===== src/rtl/mm_exec_pkg.sv =====
// Shared types for the memory-to-memory execution engine: FSM states, ALU
// function codes and the SP-relative slot address calculation.
package mm_exec_pkg;

  typedef enum logic [2:0] {
    ST_IDLE,
    ST_RD1,
    ST_RD2,
    ST_EXEC,
    ST_WR,
    ST_DONE
  } state_t;

  localparam logic [2:0] F_ADD = 3'b000;
  localparam logic [2:0] F_SUB = 3'b001;
  localparam logic [2:0] F_AND = 3'b010;
  localparam logic [2:0] F_OR  = 3'b011;
  localparam logic [2:0] F_XOR = 3'b100;
  localparam logic [2:0] F_SLL = 3'b101;
  localparam logic [2:0] F_SLT = 3'b110;
  localparam logic [2:0] F_SEQ = 3'b111;

  // Computed at 64 bits; callers keep the low ADDR_WIDTH bits, which gives
  // the modulo-2^ADDR_WIDTH wrap.
  function automatic logic [63:0] calc_addr(input logic [63:0] base,
                                            input logic [63:0] off,
                                            input int          shift);
    return base + (off << shift);
  endfunction

endpackage


===== src/rtl/mm_exec_if.sv =====
// Command and memory-port bundle for mm_exec_unit. Defining
// MM_EXEC_CMP_GATE_EN adds the cmd_cond conditional-writeback bit.
interface mm_exec_if #(
  parameter int DATA_WIDTH   = 16,
  parameter int ADDR_WIDTH   = 16,
  parameter int OFFSET_WIDTH = 9
);
  // Handshakes: a command transfers on a rising edge with cmd_valid && cmd_ready;
  // memory request fields stay stable from mem_req rise through the mem_ack cycle.
  logic                    cmd_valid;
  logic                    cmd_ready;
  logic [2:0]              cmd_funct;
  logic [OFFSET_WIDTH-1:0] cmd_off1;
  logic [OFFSET_WIDTH-1:0] cmd_off2;
  logic [OFFSET_WIDTH-1:0] cmd_offd;
  logic [ADDR_WIDTH-1:0]   sp;
`ifdef MM_EXEC_CMP_GATE_EN
  logic                    cmd_cond;
`endif
  logic                    mem_req;
  logic                    mem_we;
  logic [ADDR_WIDTH-1:0]   mem_addr;
  logic [DATA_WIDTH-1:0]   mem_wdata;
  logic                    mem_ack;
  logic [DATA_WIDTH-1:0]   mem_rdata;

  modport master (
    input  cmd_valid, cmd_funct, cmd_off1, cmd_off2, cmd_offd, sp,
`ifdef MM_EXEC_CMP_GATE_EN
    input  cmd_cond,
`endif
    output cmd_ready,
    output mem_req, mem_we, mem_addr, mem_wdata,
    input  mem_ack, mem_rdata
  );

  modport slave (
    output cmd_valid, cmd_funct, cmd_off1, cmd_off2, cmd_offd, sp,
`ifdef MM_EXEC_CMP_GATE_EN
    output cmd_cond,
`endif
    input  cmd_ready,
    input  mem_req, mem_we, mem_addr, mem_wdata,
    output mem_ack, mem_rdata
  );

endinterface


===== src/rtl/mm_exec_alu.sv =====
// Combinational ALU for mm_exec_unit; compare ops return the flag
// zero-extended on y as well as on cmp.
module mm_exec_alu
  import mm_exec_pkg::*;
#(
  parameter int DATA_WIDTH = 16
) (
  input  logic [2:0]            funct,
  input  logic [DATA_WIDTH-1:0] a,
  input  logic [DATA_WIDTH-1:0] b,
  output logic [DATA_WIDTH-1:0] y,
  output logic                  cmp
);

  localparam int SHW = (DATA_WIDTH > 1) ? $clog2(DATA_WIDTH) : 1;

  always_comb begin
    y   = '0;
    cmp = 1'b0;
    case (funct)
      F_ADD: y = a + b;
      F_SUB: y = a - b;
      F_AND: y = a & b;
      F_OR:  y = a | b;
      F_XOR: y = a ^ b;
      F_SLL: y = a << b[SHW-1:0];
      F_SLT: begin
        cmp = $signed(a) < $signed(b);
        y   = {{(DATA_WIDTH-1){1'b0}}, cmp};
      end
      F_SEQ: begin
        cmp = (a == b);
        y   = {{(DATA_WIDTH-1){1'b0}}, cmp};
      end
      default: ;
    endcase
  end

endmodule


===== src/rtl/mm_exec_unit.sv =====
// Multi-cycle memory-to-memory engine: read two SP-relative words, apply the
// ALU, write the result back. MM_EXEC_CMP_GATE_EN enables cmp-gated writeback.
module mm_exec_unit
  import mm_exec_pkg::*;
#(
  parameter int DATA_WIDTH   = 16,
  parameter int ADDR_WIDTH   = 16,
  parameter int OFFSET_WIDTH = 9,
  parameter int SCALE_SHIFT  = 1
) (
  input  logic                  CLK,
  input  logic                  reset,
  mm_exec_if.master             bus,
  output logic                  done,
  output logic [DATA_WIDTH-1:0] result,
  output logic                  cmp_flag,
  output state_t                state_dbg
);

  state_t                  state, state_nxt;
  logic [2:0]              funct_q;
  logic [ADDR_WIDTH-1:0]   sp_q;
  logic [OFFSET_WIDTH-1:0] off1_q, off2_q, offd_q;
  logic [DATA_WIDTH-1:0]   a_q, b_q;
  logic [DATA_WIDTH-1:0]   alu_y;
  logic                    alu_cmp;
  logic                    gate_skip;
  logic                    cmd_ready;
  logic                    mem_req, mem_we;
  logic [ADDR_WIDTH-1:0]   mem_addr;
  logic [DATA_WIDTH-1:0]   mem_wdata;

  function automatic logic [ADDR_WIDTH-1:0] slot_addr(input logic [ADDR_WIDTH-1:0]   base,
                                                      input logic [OFFSET_WIDTH-1:0] off);
    logic [63:0] full;
    full = calc_addr(64'(base), 64'(off), SCALE_SHIFT);
    return full[ADDR_WIDTH-1:0];
  endfunction

`ifdef MM_EXEC_CMP_GATE_EN
  logic cond_q, skip_q;
  // Gate uses the flag as it stood entering EXEC, before this command's update.
  assign gate_skip = cond_q & ~cmp_flag;
`else
  assign gate_skip = 1'b0;
`endif

  mm_exec_alu #(.DATA_WIDTH(DATA_WIDTH)) u_alu (
    .funct(funct_q), .a(a_q), .b(b_q), .y(alu_y), .cmp(alu_cmp)
  );

  always_ff @(posedge CLK or posedge reset) begin
    if (reset) state <= ST_IDLE;
    else       state <= state_nxt;
  end

  always_comb begin
    state_nxt = state;
    cmd_ready = 1'b0;
    done      = 1'b0;
    mem_req   = 1'b0;
    mem_we    = 1'b0;
    mem_addr  = '0;
    mem_wdata = '0;
    case (state)
      ST_IDLE: begin
        cmd_ready = 1'b1;
        if (bus.cmd_valid) state_nxt = ST_RD1;
      end
      ST_RD1: begin
        mem_req  = 1'b1;
        mem_addr = slot_addr(sp_q, off1_q);
        if (bus.mem_ack) state_nxt = ST_RD2;
      end
      ST_RD2: begin
        mem_req  = 1'b1;
        mem_addr = slot_addr(sp_q, off2_q);
        if (bus.mem_ack) state_nxt = ST_EXEC;
      end
      ST_EXEC: state_nxt = gate_skip ? ST_DONE : ST_WR;
      ST_WR: begin
        mem_req   = 1'b1;
        mem_we    = 1'b1;
        mem_addr  = slot_addr(sp_q, offd_q);
        mem_wdata = result;
        if (bus.mem_ack) state_nxt = ST_DONE;
      end
      ST_DONE: begin
        done      = 1'b1;
        state_nxt = ST_IDLE;
      end
      default: state_nxt = ST_IDLE;
    endcase
  end

  always_ff @(posedge CLK or posedge reset) begin
    if (reset) begin
      funct_q  <= '0;
      sp_q     <= '0;
      off1_q   <= '0;
      off2_q   <= '0;
      offd_q   <= '0;
      a_q      <= '0;
      b_q      <= '0;
      result   <= '0;
      cmp_flag <= 1'b0;
`ifdef MM_EXEC_CMP_GATE_EN
      cond_q   <= 1'b0;
      skip_q   <= 1'b0;
`endif
    end else begin
      case (state)
        ST_IDLE: if (bus.cmd_valid) begin
          funct_q <= bus.cmd_funct;
          sp_q    <= bus.sp;
          off1_q  <= bus.cmd_off1;
          off2_q  <= bus.cmd_off2;
          offd_q  <= bus.cmd_offd;
`ifdef MM_EXEC_CMP_GATE_EN
          cond_q  <= bus.cmd_cond;
`endif
        end
        ST_RD1: if (bus.mem_ack) a_q <= bus.mem_rdata;
        ST_RD2: if (bus.mem_ack) b_q <= bus.mem_rdata;
        ST_EXEC: begin
          result <= alu_y;
          if (funct_q == F_SLT || funct_q == F_SEQ) cmp_flag <= alu_cmp;
`ifdef MM_EXEC_CMP_GATE_EN
          skip_q <= gate_skip;
`endif
        end
        ST_DONE: begin
`ifdef MM_EXEC_CMP_GATE_EN
          if (skip_q) cmp_flag <= 1'b0;
`endif
        end
        default: ;
      endcase
    end
  end

  assign bus.cmd_ready = cmd_ready;
  assign bus.mem_req   = mem_req;
  assign bus.mem_we    = mem_we;
  assign bus.mem_addr  = mem_addr;
  assign bus.mem_wdata = mem_wdata;
  assign state_dbg     = state;

endmodule

===== src/flat_wrapper.sv =====
// flat-port wrapper written by rule: the top's interface ports become plain ports
module mm_exec_unit_flat import mm_exec_pkg::*;
#(
  parameter int DATA_WIDTH   = 16,
  parameter int ADDR_WIDTH   = 16,
  parameter int OFFSET_WIDTH = 9,
  parameter int SCALE_SHIFT  = 1
)
  (CLK, reset, done, result, cmp_flag, state_dbg, bus_cmd_valid, bus_cmd_funct, bus_cmd_off1, bus_cmd_off2, bus_cmd_offd, bus_sp, bus_cmd_ready, bus_mem_req, bus_mem_we, bus_mem_addr, bus_mem_wdata, bus_mem_ack, bus_mem_rdata);
  mm_exec_if #(.DATA_WIDTH(DATA_WIDTH), .ADDR_WIDTH(ADDR_WIDTH), .OFFSET_WIDTH(OFFSET_WIDTH)) bus_i ();
  input  logic CLK;
  input  logic reset;
  output logic done;
  output logic [DATA_WIDTH-1:0] result;
  output logic cmp_flag;
  output state_t state_dbg;
  input wire logic [$bits(bus_i.cmd_valid)-1:0] bus_cmd_valid;
  input wire logic [$bits(bus_i.cmd_funct)-1:0] bus_cmd_funct;
  input wire logic [$bits(bus_i.cmd_off1)-1:0] bus_cmd_off1;
  input wire logic [$bits(bus_i.cmd_off2)-1:0] bus_cmd_off2;
  input wire logic [$bits(bus_i.cmd_offd)-1:0] bus_cmd_offd;
  input wire logic [$bits(bus_i.sp)-1:0] bus_sp;
  output wire logic [$bits(bus_i.cmd_ready)-1:0] bus_cmd_ready;
  output wire logic [$bits(bus_i.mem_req)-1:0] bus_mem_req;
  output wire logic [$bits(bus_i.mem_we)-1:0] bus_mem_we;
  output wire logic [$bits(bus_i.mem_addr)-1:0] bus_mem_addr;
  output wire logic [$bits(bus_i.mem_wdata)-1:0] bus_mem_wdata;
  input wire logic [$bits(bus_i.mem_ack)-1:0] bus_mem_ack;
  input wire logic [$bits(bus_i.mem_rdata)-1:0] bus_mem_rdata;
  assign bus_i.cmd_valid = bus_cmd_valid;
  assign bus_i.cmd_funct = bus_cmd_funct;
  assign bus_i.cmd_off1 = bus_cmd_off1;
  assign bus_i.cmd_off2 = bus_cmd_off2;
  assign bus_i.cmd_offd = bus_cmd_offd;
  assign bus_i.sp = bus_sp;
  assign bus_cmd_ready = bus_i.cmd_ready;
  assign bus_mem_req = bus_i.mem_req;
  assign bus_mem_we = bus_i.mem_we;
  assign bus_mem_addr = bus_i.mem_addr;
  assign bus_mem_wdata = bus_i.mem_wdata;
  assign bus_i.mem_ack = bus_mem_ack;
  assign bus_i.mem_rdata = bus_mem_rdata;
  mm_exec_unit #(.DATA_WIDTH(DATA_WIDTH), .ADDR_WIDTH(ADDR_WIDTH), .OFFSET_WIDTH(OFFSET_WIDTH), .SCALE_SHIFT(SCALE_SHIFT)) u_core (.CLK(CLK), .reset(reset), .bus(bus_i), .done(done), .result(result), .cmp_flag(cmp_flag), .state_dbg(state_dbg));
endmodule

===== config.mk =====
export PLATFORM = ihp-sg13g2
export DESIGN_NAME = mm_exec_unit_flat
export DESIGN_NICKNAME = d
export VERILOG_FILES = /design/src/rtl/mm_exec_pkg.sv /design/src/rtl/mm_exec_if.sv /design/src/rtl/mm_exec_alu.sv /design/src/rtl/mm_exec_unit.sv /design/src/flat_wrapper.sv
export SDC_FILE = /design/constraint.sdc
export NUM_CORES = 1
export LEC_CHECK = 0
export ABC_CLOCK_PERIOD_IN_PS = 2100
export CAP_MARGIN = 40
export CORE_MARGIN = 35
export CORE_UTILIZATION = 28
export DETAILED_ROUTE_END_ITERATION = 7
export DONT_BUFFER_PORTS = 1
export PLACE_DENSITY = 0.45
export SLEW_MARGIN = 20
export SYNTH_ARGS = -nofsm -noshare
export SYNTH_HDL_FRONTEND = slang
export SYNTH_SLANG_ARGS = --single-unit

===== constraint.sdc =====
create_clock -name CLK -period 2.1 [get_ports CLK]
set_input_delay 0.21 -clock CLK [delete_from_list [all_inputs] [get_ports CLK]]
set_output_delay 0.21 -clock CLK [all_outputs]
set_load 0.03 [all_outputs]

==> metrics.log, run 1 <==
INFO  metric crit_type = register to output port
INFO  metric clock_skew = 0.01693 ns
INFO  metric taps = 0
INFO  metric critical_path.startpoint_type = register
INFO  metric clock_pin_slew_on_the_worst_setup_and_hold_paths = 0.03 ns
INFO  metric gp_routability_congestion = about 0.53
INFO  metric ctsLongestPathBuffers = 2
INFO  metric failing_checks = max-fanout violations, negative setup slack
INFO  metric seq_area_frac_synth = 35.19%
INFO  metric post-route-drc-count = 0
INFO  metric cp.arrival = 2.16 ns
INFO  metric tritoncts = built
INFO  metric final_hold_viol_count = 0
INFO  metric netlist_instances = slightly below 1000
INFO  metric antenna_cells_inserted = 0
INFO  metric initial_utilization = between 20 and 30%
INFO  metric dpl_worst_slack = -0.007210 ns
INFO  metric layout-area-overhead-vs-synth = 20.72%
INFO  metric grt_setup_unrepaired = true
INFO  metric max-slew-margin-rel = between 70% and 80%
INFO  metric worst-path-max-fanout = 8
INFO  metric fp-row-count = 57
INFO  metric core_area = ~0.047 mm2
INFO  metric hp-class = primary input to register
INFO  metric post-route-worst-setup-slack = -0.2740 ns
INFO  metric drt.antenna.violating_nets = 0
INFO  metric tns = -2.056 ns
INFO  metric min_period_over_period = 113.0%
INFO  metric layout_min_cycle_time = between 2 and 2.5 ns
INFO  metric die_extent_in_x = 290.7 um
INFO  metric yosys.cell_types.count = 34
INFO  metric finalMaxSlewViolations = 0
INFO  metric die_y = roughly 290 um
INFO  metric first_pass_iters = 4
INFO  metric number_of_max_fanout_violations_in_the_final_report = 1
INFO  metric cp_data_required_time = 1.89 ns
INFO  metric largest_net_degree_at_the_start_of_global_routing = 17
INFO  metric cts_htree_levels = 4
INFO  metric whs = 0.02153 ns
INFO  metric outcome = finished, violations left
INFO  metric fin_nets = 1228
INFO  metric drt-initial-drc-count = 400
INFO  metric drt-wirelength-per-cell = 33.13 um
INFO  metric avgSynthCellArea = approximately 14 um2
INFO  metric finalWirelength = approximately 39000 um
INFO  metric transition_time_of_the_tightest_slew_check_pin = between 0.5 and 0.6 ns
INFO  metric root_buffer = buf_8
INFO  metric worst_skew_pair.late_latency = approximately 0.31 ns
INFO  metric total_gr_overflow = 0
INFO  metric critical_path.endpoint_type = output port
INFO  metric floorplan.io_pins = 122
INFO  metric layout.cells.most_common_list = buf_1, o21ai_1, dfrbpq_1
INFO  metric fp.dieArea = between 0.08 and 0.09 mm2
INFO  metric grt_pass1_vias = approximately 7700
INFO  metric vias_per_cell = about 6.4
INFO  metric wirelength_metal2 = between 15000 and 20000 um
INFO  metric routed-wl-metal3 = about 19000 um
INFO  metric maxCapViolations = 0
INFO  metric mappedNetlistArea = approximately 0.014 mm2
INFO  metric ys_warn_count = 1
INFO  metric numClockSinks = 98
INFO  metric detailroute.wirelength.metal4 = approximately 1100 um
INFO  metric synth.net_count = between 1000 and 1500
INFO  metric numPortBuffers = 0
INFO  metric layout-drive-gt1-share = 8.433%
INFO  metric hpwlAfterDp = around 31000 um
INFO  metric ys_ff_latch = 98
INFO  metric global_routing_usage_summed_across_all_routing_layers = ~6%
INFO  metric layout_commonest_cell = buf_1
INFO  metric setup_violations = 11
INFO  metric antenna_found_initial = 0
INFO  metric global_route_wire_length_before_repair = 56450 um
INFO  metric num_vias = around 7500
INFO  metric cts_inserted_buffers = 17
INFO  metric achievable-frequency = 421.2 MHz
path summary, 6_finish.rpt:
kind,to,slack (ns),startpoint,cells after the start
worst min register to register,u_core.sp_q[0],0.32,u_core.sp_q[0],1
min in group asynchronous,u_core.sp_q[15],0.15,reset,1
worst max register to register,u_core.cmp_flag,0.12,u_core.b_q[7],14
worst max-delay path,bus_mem_addr[10],-0.27,u_core.state_dbg[2],14
worst min-delay path,u_core.b_q[4],0.02,bus_mem_rdata[4],2
max in group asynchronous,u_core.sp_q[3],1.35,reset,4
kinds of logic after synthesis:
| kind of cell | share of synthesized area, % |
|---|---|
| buffers and inverters | 7.620 |
| multiplexers | 12.10 |
| flip-flops | 35.19 |
| XOR/XNOR | 4.787 |
| AND/OR/NAND/NOR | 21.72 |
| AO/OA/AOI/OAI | 18.59 |
timing repair:
item                                    4_1_cts  5_1_grt
endpoints found under the setup margin       10       21
setup buffers                                25       26
pin swaps                                    21       36
endpoints found under the hold margin        33       12
hold buffers                                 29       12
resized for setup                            25       20
synthesized netlist by cell type:
cell type	instances	share of area, %
a21o_1	11	1.0
a21oi_1	71	4.7
a21oi_2	1	0.11
a221oi_1	38	4.0
a22oi_1	19	1.5
and2_1	25	1.7
and3_1	7	0.65
and4_1	1	0.11
buf_1	75	4.0
buf_2	8	0.53
buf_4	2	0.21
buf_8	4	0.69
dfrbpq_1	98	35
inv_1	55	2.2
mux2_1	91	12
nand2_1	87	4.6
nand2_2	1	0.080
nand2b_1	34	2.3
nand3_1	15	1.0
nand3b_1	7	0.65
nand4_1	9	0.72
nor2_1	65	3.5
nor2_2	2	0.16
nor2b_1	25	1.7
nor3_1	37	2.5
nor3_2	1	0.12
nor4_1	6	0.48
o21ai_1	108	7.2
or2_1	16	1.1
or2_2	1	0.080
or3_1	4	0.37
or4_1	1	0.11
xnor2_1	26	2.8
xor2_1	19	2.0
through the flow:
| stage | std cells | cell area [um2] | util (%) |
|---|---|---|---|
| floorplan | 970 | 13660 | - |
| global placement | 1065 | 14450 | 30.44 |
| detailed placement | 1065 | 14450 | 30.44 |
| CTS | 1150 | 16090 | 33.89 |
| global route | 1174 | 16470 | 34.70 |
| finish | 1174 | 16470 | 34.70 |
flip-flops by register name, indices dropped and copies added, names as in the netlist:
signal	count
u_core.a_q	16
u_core.b_q	16
u_core.cmp_flag	1
u_core.funct_q	3
u_core.off1_q	9
u_core.off2_q	9
u_core.offd_q	9
u_core.result	16
u_core.sp_q	16
u_core.state_dbg	3
final cells by class:
class                           instances  area, um2
Clock buffer                           17      749.3
Clock inverter                         14      76.20
Fill cell                            3163      31000
Inverter                               55      301.2
Multi-Input combinational cell        728       7927
Sequential cell                        98       4810
Timing Repair Buffer                  262       2607
worst max-delay path, cell delays in order, from the launching register on:
cell and delay, ns:
dfrbpq_2 0.23, or2_2 0.15, buf_1 0.09, nand2_2 0.09
a221oi_1 0.18, o21ai_1 0.14, a221oi_1 0.17, buf_2 0.13
a221oi_1 0.09, nor3_2 0.13, buf_8 0.11, buf_1 0.07
xor2_1 0.11, nor2_2 0.05, buf_8 0.09
metal layers:
layer | part of all wire, % | GRT usage, %
Metal5 | 0.0077 | 0
Metal4 | 2.8 | 0.1992
Metal3 | 50 | 10.69
Metal2 | 48 | 12.82
Power of run 1 is left out: the tool's default activity adds up to more than one toggle a clock period on the data nets, which glitch-free logic cannot reach.
==> run 2: changes to the inputs <==
RECOVER_POWER = 100   (was not set)
==> run 2 against run 1 <==
The run still ends with max-fanout violations, negative setup slack unresolved. Highest routed layer unchanged. Worst setup slack worse by 0.0059 ns. First-iteration DRC count grew 7.8%. Sequential share of layout area about the same. Critical path depth stayed put. Global-route usage stayed put. Critical endpoint unchanged. Final cell count unchanged. Cell area hardly changed. Largest cell class unchanged. Die area unchanged.
==> metrics.log, run 2 (synthesis results as in run 1) <==
INFO  metric detailroute.wirelength.metal4 = 929 um
INFO  metric layout.cells.most_common_list = buf_1, o21ai_1, dfrbpq_1
INFO  metric layout-drive-gt1-share = 8.007%
INFO  metric layout.core_utilization = 34.68%
INFO  metric largest_net_degree_at_the_start_of_global_routing = 17
INFO  metric ctsLongestPathBuffers = 2
INFO  metric antenna_found_initial = 0
INFO  metric grt_pass1_vias = about 7700
INFO  metric worst_skew_pair.late_latency = 0.31 ns
INFO  metric grt_setup_unrepaired = true
INFO  metric final.fill_count = roughly 3200
INFO  metric routed-wl-metal3 = approximately 19000 um
INFO  metric number_of_max_fanout_violations_in_the_final_report = 1
INFO  metric cp_data_required_time = between 1.5 and 2 ns
INFO  metric floorplan.io_pins = 122
INFO  metric post-route-drc-count = 0
INFO  metric root_buffer = buf_8
INFO  metric place_inst = 1065
INFO  metric finalMaxSlewViolations = 0
INFO  metric gp_routability_congestion = between 0.5 and 0.6
INFO  metric global_route_wire_length_before_repair = around 56000 um
INFO  metric clock_pin_slew_on_the_worst_setup_and_hold_paths = ~0.03 ns
INFO  metric wirelength_metal2 = roughly 19000 um
INFO  metric cp.arrival = roughly 2.2 ns
INFO  metric cts_inserted_buffers = 17
INFO  metric fp.dieArea = 0.08453 mm2
INFO  metric min_period_over_period = 113.3%
INFO  metric worst-path-max-fanout = 8
INFO  metric crit_type = register to output port
INFO  metric maxCapViolations = 0
INFO  metric tritoncts = built
INFO  metric die_y = between 200 and 300 um
INFO  metric drt-wirelength-per-cell = roughly 33 um
INFO  metric global_routing_usage_summed_across_all_routing_layers = 5.882%
INFO  metric failing_checks = max-fanout violations, negative setup slack
INFO  metric drt.antenna.violating_nets = 0
INFO  metric num_vias = 7451
INFO  metric worstReg2RegStart = u_core.b_q[7]
INFO  metric first_pass_iters = 5
INFO  metric die_extent_in_x = slightly below 300 um
INFO  metric taps = 0
INFO  metric outcome = finished, violations left
INFO  metric max-slew-margin-rel = 76.48%
INFO  metric hp-class = primary input to register
INFO  metric clock_skew = 0.01864 ns
INFO  metric layout_min_cycle_time = between 2 and 2.5 ns
INFO  metric achievable-frequency = roughly 420 MHz
INFO  metric fin_nets = ~1200
INFO  metric final_cells = between 1000 and 1500
INFO  metric transition_time_of_the_tightest_slew_check_pin = roughly 0.59 ns
INFO  metric numClockSinks = roughly 100
INFO  metric cts_htree_levels = 4
INFO  metric vias_per_cell = ~6.3
INFO  metric core_area = approximately 0.047 mm2
INFO  metric critical_path.startpoint_type = register
INFO  metric setup_violations = 11
INFO  metric layout_commonest_cell = buf_1
INFO  metric min-delay-start = bus_mem_rdata[4]
INFO  metric final_hold_viol_count = 0
INFO  metric finalWirelength = around 39000 um
INFO  metric critical_path.endpoint_type = output port
INFO  metric post-route-worst-setup-slack = -0.2800 ns
INFO  metric layout-area-overhead-vs-synth = 20.65%
INFO  metric fp-row-count = 57
INFO  metric origin_of_the_worst_setup_path = u_core.state_dbg[2]
INFO  metric drt-initial-drc-count = ~430
INFO  metric initial_utilization = between 20 and 30%
INFO  metric antenna_cells_inserted = 0
INFO  metric maxUsedRoutingLayer = Metal5
INFO  metric hpwlAfterDp = ~31000 um
INFO  metric total_gr_overflow = 0
INFO  metric numPortBuffers = 0
## run 2: cell count changes in the layout (fill, tap and decap cells not counted)
cell   previous run  this run
buf_2            27        23
inv_2             1         0
inv_1            68        69
buf_1           176       180
## run 2: final timing paths
check	endpoint	slack, ns	depth (start not counted)
worst max-delay path	bus_mem_addr[10]	-0.28	14
worst min-delay path	u_core.b_q[4]	0.02	2
worst max register to register	u_core.cmp_flag	0.12	14
worst min register to register	u_core.sp_q[0]	0.32	1
max in group asynchronous	u_core.sp_q[3]	1.09	4
min in group asynchronous	u_core.sp_q[15]	0.28	1
## run 2: what timing repair did
action | in CTS | in global routing
gates cloned | 0 | 0
gates resized for setup | 25 | 20
hold endpoints to repair | 33 | 12
setup buffers | 25 | 26
pin swaps | 21 | 36
endpoints found under the setup margin | 10 | 21
hold buffers | 29 | 12
## run 2: per-layer routing
layer / vias up / GRT usage, %
Metal1: 3815 / -
Metal2: 3516 / 12.82
Metal3: 118 / 10.69
Metal4: 2 / 0.1992
Metal5: - / 0
## run 2: critical path: stages (launching register included)
cell      delay [ns]
dfrbpq_2        0.23
or2_2           0.14
buf_1           0.09
nand2_2         0.09
a221oi_1        0.18
o21ai_1         0.15
a221oi_1        0.18
buf_2           0.13
a221oi_1        0.09
nor3_2          0.14
buf_8           0.11
buf_1           0.07
xor2_1          0.11
nor2_2          0.05
buf_8           0.09
## run 2: cell type report
| type | instances | area, um2 | share of cell area (%) |
|---|---|---|---|
| flip-flops and latches | 98 | 4810 | 29.22 |
| repair buffers | 262 | 2600 | 15.79 |
| clock inverters | 14 | 76.20 | 0.4629 |
| inverters | 55 | 299.4 | 1.819 |
| clock buffers | 17 | 749.3 | 4.552 |
| multi-input cells | 728 | 7927 | 48.15 |
## run 2: stage by stage
stage / TNS (ns) / worst slack (ns) / area [um2] / hold WS [ns]
2_1_floorplan: 0 / 0.04964 / 13660 / 0.2911
3_5_place_dp: -0.01074 / -0.007210 / 14450 / 0.3124
4_1_cts: -1.508 / -0.1892 / 16090 / 0.001761
5_1_grt: -3.872 / -0.4383 / 16460 / 0.0008451
6_report: -2.082 / -0.2800 / 16460 / 0.02155
3_3_place_gp: 0 / 0.02489 / 14450 / 0.3103
Power of run 2 is left out for the same reason.
